File: src/rtl/alu_arbiter_if.sv
// Bus bundle between two requesters, the shared ALU, the response consumer and alu_arbiter.
// The slave modport is the arbiter's view; the master modport is the surrounding system's view.
interface alu_arbiter_if #(
   parameter int unsigned DATA_W = 32
);

   // Requester 0
   logic              req0_valid;
   logic              req0_ready;
   logic [3:0]        req0_control;
   logic [DATA_W-1:0] req0_op1;
   logic [DATA_W-1:0] req0_op2;
   logic [4:0]        req0_shamt;

   // Requester 1
   logic              req1_valid;
   logic              req1_ready;
   logic [3:0]        req1_control;
   logic [DATA_W-1:0] req1_op1;
   logic [DATA_W-1:0] req1_op2;
   logic [4:0]        req1_shamt;

   // Shared ALU
   logic [3:0]        ALU_control;
   logic [DATA_W-1:0] ALU_operand_1;
   logic [DATA_W-1:0] ALU_operand_2;
   logic [4:0]        ALU_shamt;
   logic [DATA_W-1:0] ALU_result;
   logic [7:0]        ALU_status;

   // Response channel
   logic              rsp_valid;
   logic              rsp_ready;
   logic              rsp_id;
   logic [DATA_W-1:0] rsp_result;
   logic [7:0]        rsp_status;

   logic              busy;

   modport slave (
      input  req0_valid, req0_control, req0_op1, req0_op2, req0_shamt,
      output req0_ready,
      input  req1_valid, req1_control, req1_op1, req1_op2, req1_shamt,
      output req1_ready,
      output ALU_control, ALU_operand_1, ALU_operand_2, ALU_shamt,
      input  ALU_result, ALU_status,
      output rsp_valid, rsp_id, rsp_result, rsp_status,
      input  rsp_ready,
      output busy
   );

   modport master (
      output req0_valid, req0_control, req0_op1, req0_op2, req0_shamt,
      input  req0_ready,
      output req1_valid, req1_control, req1_op1, req1_op2, req1_shamt,
      input  req1_ready,
      input  ALU_control, ALU_operand_1, ALU_operand_2, ALU_shamt,
      output ALU_result, ALU_status,
      input  rsp_valid, rsp_id, rsp_result, rsp_status,
      output rsp_ready,
      input  busy
   );

endinterface

File: src/rtl/alu_arbiter.sv
// Two-requester arbiter in front of one shared single-cycle ALU.
// Flow: IDLE (grant/accept) -> EXEC (capture ALU outputs) -> RESP (hold until consumed).
// Optional macro ALU_ARB_FIXED_PRIO_EN: requester 0 always wins contention; otherwise
// contention is resolved round-robin against the last granted requester.
module alu_arbiter #(
   parameter int unsigned DATA_W = 32
) (
   input logic          clk,
   input logic          reset,
   alu_arbiter_if.slave bus_io
);

   typedef enum logic [1:0] {StIdle, StExec, StResp} state_e;

   state_e            state_q;
   logic              last_grant_q;
   logic              id_q;
   logic              busy_q;
   logic              rsp_valid_q;
   logic [3:0]        ctl_q;
   logic [DATA_W-1:0] op1_q;
   logic [DATA_W-1:0] op2_q;
   logic [4:0]        shamt_q;
   logic [DATA_W-1:0] res_q;
   logic [7:0]        stat_q;

   logic gnt_valid;
   logic gnt_id;
   logic accept;

`ifdef ALU_ARB_FIXED_PRIO_EN
   // Last grant is still tracked but has no influence on the grant in this build.
   logic unused_last_grant;
   assign unused_last_grant = last_grant_q;
`endif

   // Combinational grant from the valids (and last grant in round-robin mode)
   always_comb begin
      gnt_valid = bus_io.req0_valid | bus_io.req1_valid;
`ifdef ALU_ARB_FIXED_PRIO_EN
      gnt_id    = bus_io.req1_valid & ~bus_io.req0_valid;
`else
      if (bus_io.req0_valid && bus_io.req1_valid) begin
         gnt_id = ~last_grant_q;
      end else begin
         gnt_id = bus_io.req1_valid;
      end
`endif
      // Ready is only offered in IDLE and never while reset is asserted.
      accept            = (state_q == StIdle) & gnt_valid & ~reset;
      bus_io.req0_ready = accept & ~gnt_id;
      bus_io.req1_ready = accept & gnt_id;
   end

   // FSM plus registered operation, response and status outputs
   always_ff @(posedge clk) begin
      if (reset) begin
         state_q      <= StIdle;
         last_grant_q <= 1'b1;
         id_q         <= 1'b0;
         busy_q       <= 1'b0;
         rsp_valid_q  <= 1'b0;
         ctl_q        <= '0;
         op1_q        <= '0;
         op2_q        <= '0;
         shamt_q      <= '0;
         res_q        <= '0;
         stat_q       <= '0;
      end else begin
         unique case (state_q)
            StIdle: begin
               if (accept) begin
                  if (gnt_id) begin
                     ctl_q   <= bus_io.req1_control;
                     op1_q   <= bus_io.req1_op1;
                     op2_q   <= bus_io.req1_op2;
                     shamt_q <= bus_io.req1_shamt;
                  end else begin
                     ctl_q   <= bus_io.req0_control;
                     op1_q   <= bus_io.req0_op1;
                     op2_q   <= bus_io.req0_op2;
                     shamt_q <= bus_io.req0_shamt;
                  end
                  id_q         <= gnt_id;
                  last_grant_q <= gnt_id;
                  busy_q       <= 1'b1;
                  state_q      <= StExec;
               end
            end
            StExec: begin
               // ALU is single-cycle: its outputs for the registered op are valid now.
               res_q       <= bus_io.ALU_result;
               stat_q      <= bus_io.ALU_status;
               rsp_valid_q <= 1'b1;
               state_q     <= StResp;
            end
            StResp: begin
               if (bus_io.rsp_ready) begin
                  rsp_valid_q <= 1'b0;
                  busy_q      <= 1'b0;
                  state_q     <= StIdle;
               end
            end
            default: begin
               state_q <= StIdle;
            end
         endcase
      end
   end

   // ALU drive comes only from the registered operation
   always_comb begin
      bus_io.ALU_control   = ctl_q;
      bus_io.ALU_operand_1 = op1_q;
      bus_io.ALU_operand_2 = op2_q;
      bus_io.ALU_shamt     = shamt_q;
   end

   // Response and status outputs; rsp_valid is masked during reset
   always_comb begin
      bus_io.rsp_valid  = rsp_valid_q & ~reset;
      bus_io.rsp_id     = id_q;
      bus_io.rsp_result = res_q;
      bus_io.rsp_status = stat_q;
      bus_io.busy       = busy_q;
   end

endmodule

File: src/flat_wrapper.sv
// flat-port wrapper written by rule: the top's interface ports become plain ports
module alu_arbiter_flat 
#(
   parameter int unsigned DATA_W = 32
)
  (clk, reset, bus_io_req0_valid, bus_io_req0_control, bus_io_req0_op1, bus_io_req0_op2, bus_io_req0_shamt, bus_io_req0_ready, bus_io_req1_valid, bus_io_req1_control, bus_io_req1_op1, bus_io_req1_op2, bus_io_req1_shamt, bus_io_req1_ready, bus_io_ALU_control, bus_io_ALU_operand_1, bus_io_ALU_operand_2, bus_io_ALU_shamt, bus_io_ALU_result, bus_io_ALU_status, bus_io_rsp_valid, bus_io_rsp_id, bus_io_rsp_result, bus_io_rsp_status, bus_io_rsp_ready, bus_io_busy);
  alu_arbiter_if #(.DATA_W(DATA_W)) bus_io_i ();
  input logic clk;
  input logic reset;
  input wire logic [$bits(bus_io_i.req0_valid)-1:0] bus_io_req0_valid;
  input wire logic [$bits(bus_io_i.req0_control)-1:0] bus_io_req0_control;
  input wire logic [$bits(bus_io_i.req0_op1)-1:0] bus_io_req0_op1;
  input wire logic [$bits(bus_io_i.req0_op2)-1:0] bus_io_req0_op2;
  input wire logic [$bits(bus_io_i.req0_shamt)-1:0] bus_io_req0_shamt;
  output wire logic [$bits(bus_io_i.req0_ready)-1:0] bus_io_req0_ready;
  input wire logic [$bits(bus_io_i.req1_valid)-1:0] bus_io_req1_valid;
  input wire logic [$bits(bus_io_i.req1_control)-1:0] bus_io_req1_control;
  input wire logic [$bits(bus_io_i.req1_op1)-1:0] bus_io_req1_op1;
  input wire logic [$bits(bus_io_i.req1_op2)-1:0] bus_io_req1_op2;
  input wire logic [$bits(bus_io_i.req1_shamt)-1:0] bus_io_req1_shamt;
  output wire logic [$bits(bus_io_i.req1_ready)-1:0] bus_io_req1_ready;
  output wire logic [$bits(bus_io_i.ALU_control)-1:0] bus_io_ALU_control;
  output wire logic [$bits(bus_io_i.ALU_operand_1)-1:0] bus_io_ALU_operand_1;
  output wire logic [$bits(bus_io_i.ALU_operand_2)-1:0] bus_io_ALU_operand_2;
  output wire logic [$bits(bus_io_i.ALU_shamt)-1:0] bus_io_ALU_shamt;
  input wire logic [$bits(bus_io_i.ALU_result)-1:0] bus_io_ALU_result;
  input wire logic [$bits(bus_io_i.ALU_status)-1:0] bus_io_ALU_status;
  output wire logic [$bits(bus_io_i.rsp_valid)-1:0] bus_io_rsp_valid;
  output wire logic [$bits(bus_io_i.rsp_id)-1:0] bus_io_rsp_id;
  output wire logic [$bits(bus_io_i.rsp_result)-1:0] bus_io_rsp_result;
  output wire logic [$bits(bus_io_i.rsp_status)-1:0] bus_io_rsp_status;
  input wire logic [$bits(bus_io_i.rsp_ready)-1:0] bus_io_rsp_ready;
  output wire logic [$bits(bus_io_i.busy)-1:0] bus_io_busy;
  assign bus_io_i.req0_valid = bus_io_req0_valid;
  assign bus_io_i.req0_control = bus_io_req0_control;
  assign bus_io_i.req0_op1 = bus_io_req0_op1;
  assign bus_io_i.req0_op2 = bus_io_req0_op2;
  assign bus_io_i.req0_shamt = bus_io_req0_shamt;
  assign bus_io_req0_ready = bus_io_i.req0_ready;
  assign bus_io_i.req1_valid = bus_io_req1_valid;
  assign bus_io_i.req1_control = bus_io_req1_control;
  assign bus_io_i.req1_op1 = bus_io_req1_op1;
  assign bus_io_i.req1_op2 = bus_io_req1_op2;
  assign bus_io_i.req1_shamt = bus_io_req1_shamt;
  assign bus_io_req1_ready = bus_io_i.req1_ready;
  assign bus_io_ALU_control = bus_io_i.ALU_control;
  assign bus_io_ALU_operand_1 = bus_io_i.ALU_operand_1;
  assign bus_io_ALU_operand_2 = bus_io_i.ALU_operand_2;
  assign bus_io_ALU_shamt = bus_io_i.ALU_shamt;
  assign bus_io_i.ALU_result = bus_io_ALU_result;
  assign bus_io_i.ALU_status = bus_io_ALU_status;
  assign bus_io_rsp_valid = bus_io_i.rsp_valid;
  assign bus_io_rsp_id = bus_io_i.rsp_id;
  assign bus_io_rsp_result = bus_io_i.rsp_result;
  assign bus_io_rsp_status = bus_io_i.rsp_status;
  assign bus_io_i.rsp_ready = bus_io_rsp_ready;
  assign bus_io_busy = bus_io_i.busy;
  alu_arbiter #(.DATA_W(DATA_W)) u_core (.clk(clk), .reset(reset), .bus_io(bus_io_i));
endmodule
File: config.mk
export PLATFORM = ihp-sg13g2
export DESIGN_NAME = alu_arbiter_flat
export DESIGN_NICKNAME = d
export VERILOG_FILES = /design/src/rtl/alu_arbiter_if.sv /design/src/rtl/alu_arbiter.sv /design/src/flat_wrapper.sv
export SDC_FILE = /design/constraint.sdc
export NUM_CORES = 1
export LEC_CHECK = 0
export BUFFER_PORTS_ARGS = -buffer_cell sg13g2_buf_1
export CAP_MARGIN = 20
export CORE_MARGIN = 25
export CORE_UTILIZATION = 47
export DETAILED_ROUTE_END_ITERATION = 8
export PLACE_DENSITY = 0.8
export SLEW_MARGIN = 20
export SYNTH_ARGS = -nofsm -noshare
export SYNTH_HDL_FRONTEND = slang
export SYNTH_SLANG_ARGS = --single-unit
File: constraint.sdc
create_clock -name clk -period 1.01 [get_ports clk]
set_input_delay 0.202 -clock clk [delete_from_list [all_inputs] [get_ports clk]]
set_output_delay 0.202 -clock clk [all_outputs]
set_load 0.005 [all_outputs]
==> reports/results.tsv <==
metric	value	unit
grt_use_total	0.119	
clk_latency	370	ps
drt-total-wl	35400	microns
fmax	807	MHz
hold_ws	13.5	ps
total_power	15.4	mW
synth_compound_area_frac	0.145	
endpoint_kind	output port	
synth_cell_types	22	
status	complete, but fails checks	
hold_depth	3	
clockBufferDepth	3	
synth_xor_area_frac	0	
io_buffer_count	308	
layout-drive-gt1-share	0.125	
instances_no_fill	1132	
synth_seq_area_share	0.610	
p_leak	387	nW
antenna_found_initial	0	
worst_pin_slew	207	ps
firstDrtPassIters	4	
slew_violations	0	
initial_core_util	0.481	
synth_mux_area_frac	0	
min_period	1240	ps
critPathMaxFanout	3	
crit_top_cell	buf_8	
grt_pass1_vias	6016	
hold_start	bus_io_req0_op2[15]	
wl_metal2	18600	microns
numCtsBuffers	49	
synth-simple-area-share	0.178	
final_common_cell	buf_1	
area_delta_synth_final	72.1	%
reg2reg_from	u_core.state_q[1]$_SDFFE_PP0P_	
ios	309	
dpl.hpwl	24000	microns
postSynthCellCount	528	
coreArea	19900	sq um
cp.required	810	ps
reg2reg_slack	-130	ps
routed_via_density	5.51	
setup_viol	75	
num_vias	6237	
critPathBufInv	3	
slew_headroom	0.918	
crit_arrival	1040	ps
slowest_delay	190	ps
path_clk_slew	20	ps
cts_tree	built	
worst-r2r-cell-count	7	
fin_crit_sh	1.23	
synth-seq-cells	119	
postRouteAntennaNets	0	
stdcell_area	16500	sq um
wl_metal4	2080	microns
clock_sinks	119	
layout_common_cells	buf_1, nand2_1, tiehi, dfrbpq_1, a22oi_1	
hold_viol_final	0	
slowest_stage	dfrbpq_2	
avgSynthCellArea	18.1	sq um
drv_fanout	1	
ys_warn_count	1	
dieArea	37100	sq um
powerDensity	933	nW/um^2
peakVddDrop	0.0280	V
place_area	13100	sq um
route.detailed.drc	0	
taps	0	
drv_cap	0	
place_inst	986	
grt_max_degree	17	
fillCellCount	686	
cts_root_buffer	buf_8	
dr.first_iter.drc_count	613	
grt_pass1_wl	48000	microns
hp-class	primary input to flip-flop	
layout.nets	1316	
cp_cell_sequence	nor3_2, buf_1, and3_2, buf_8, buf_8	
globalplace.congestion	0.633	
place_ws	-204	ps
critPathTopFamily	simple AND/OR/NAND/NOR gates	
wl_per_cell	31.3	microns
rsz0062_at_grt	yes	
chipWidth	193	microns
setup_ws	-229	ps
grt_overflow	0	
hold_end	u_core.bus_io.ALU_operand_2[15]$_SDFFE_PP0P_	
synth_comb_area_leader	simple AND/OR/NAND/NOR gates	
skew	15.4	ps
diodes	0	
critPathKind	flip-flop to output port	
die_h	193	microns
htree_levels	5	
reg2reg_to	u_core.bus_io.ALU_operand_1[12]$_SDFFE_PP0P_	
start_kind	flip-flop	
tns	-5050	ps
num_rows	37	
finish.utilization	0.829	
netlist_area	9570	sq um
violations	fanout limit, setup timing	
metal3_length	14800	microns
## synth_stat cells
cell type  number  area [sq um]
and3_1          2          25.4
nand2_1       207          1500
buf_8          11           259
a22oi_1        73           792
nor3_1          1          9.07
dfrbpq_1      119          5830
a21oi_2         1          14.5
inv_1           2          10.9
nor3_2          1          16.3
nand2b_1        3          27.2
buf_2           7          63.5
tiehi           1          7.26
buf_1          19           138
nand2_2         6          65.3
o21ai_1         4          36.3
nor2_2          1          10.9
nor2b_1         2          18.1
buf_16          3           136
and2_1          2          18.1
a21oi_1        60           544
buf_4           2          29.0
or2_1           1          9.07
## flip-flops by register name, summed over array words and instances (netlist names)
name and count:
u_core.bus_io.ALU_control 4, u_core.bus_io.ALU_operand_1 32, u_core.bus_io.ALU_operand_2 32, u_core.bus_io.ALU_shamt 5, u_core.bus_io.busy 1, u_core.bus_io.rsp_id 1, u_core.bus_io.rsp_result 32, u_core.bus_io.rsp_status 8
u_core.last_grant_q 1, u_core.rsp_valid_q 1, u_core.state_q 2
## tightest hold or removal path, delay by kind of cell
kind	cells	cell delay, ps
buffers and inverters	1	60
AO/OA/AOI/OAI	1	40
AND/OR/NAND/NOR	1	30
## per-layer routing
metal,vias to the layer above,share of wire,GRT usage
Metal3,279,0.42,0.175
Metal2,2967,0.52,0.310
Metal4,2,0.059,0.00679
Metal1,2989,-,-
Metal5,-,0,0
## worst max-delay path by stage
stage	from	end	slack, ps	depth (start not counted)
2_1_floorplan	reset	u_core.bus_io.ALU_operand_1[16]$_SDFFE_PP0P_	60	8
3_3_place_gp	reset	u_core.bus_io.ALU_operand_1[10]$_SDFFE_PP0P_	-40	7
3_5_place_dp	reset	u_core.bus_io.ALU_operand_2[7]$_SDFFE_PP0P_	-200	8
4_1_cts	u_core.state_q[0]$_SDFFE_PP0P_	bus_io_req1_ready	-250	5
5_1_grt	u_core.state_q[0]$_SDFFE_PP0P_	bus_io_req0_ready	-310	5
6_report	u_core.state_q[1]$_SDFFE_PP0P_	bus_io_req0_ready	-230	5
## where the power goes
group	total [mW]	switching [mW]	internal, mW
clock	6.62	1.91	4.71
combinational	1.69	0.798	0.889
sequential	7.05	0.150	6.90
total	15.4	2.85	12.5
## cell families (layout without fill, tap and decap cells)
logic type / after synthesis / after routing
buffers and inverters: 44 / 530
flip-flops: 119 / 119
AND/OR/NAND/NOR: 226 / 226
AO/OA/AOI/OAI: 138 / 138
other: 1 / 119
## cell type report
type	count	area [sq um]	area share
flip-flops and latches	119	5830	0.354
tie cells	119	864	0.0525
inverters	2	10.9	0.000661
multi-input cells	364	3160	0.192
clock buffers	49	1500	0.0914
clock inverters	9	49.0	0.00298
repair buffers	470	5050	0.307
## timing repair
item / CTS / global route
endpoints found under the hold margin: 60 / 2
hold buffers: 60 / 2
resized for setup: 24 / 53
pin swaps: 4 / 85
setup buffers: 18 / 11
endpoints found under the setup margin: 48 / 102
cloned: 0 / 0
No activity file was read; power rests on OpenSTA's default activity.
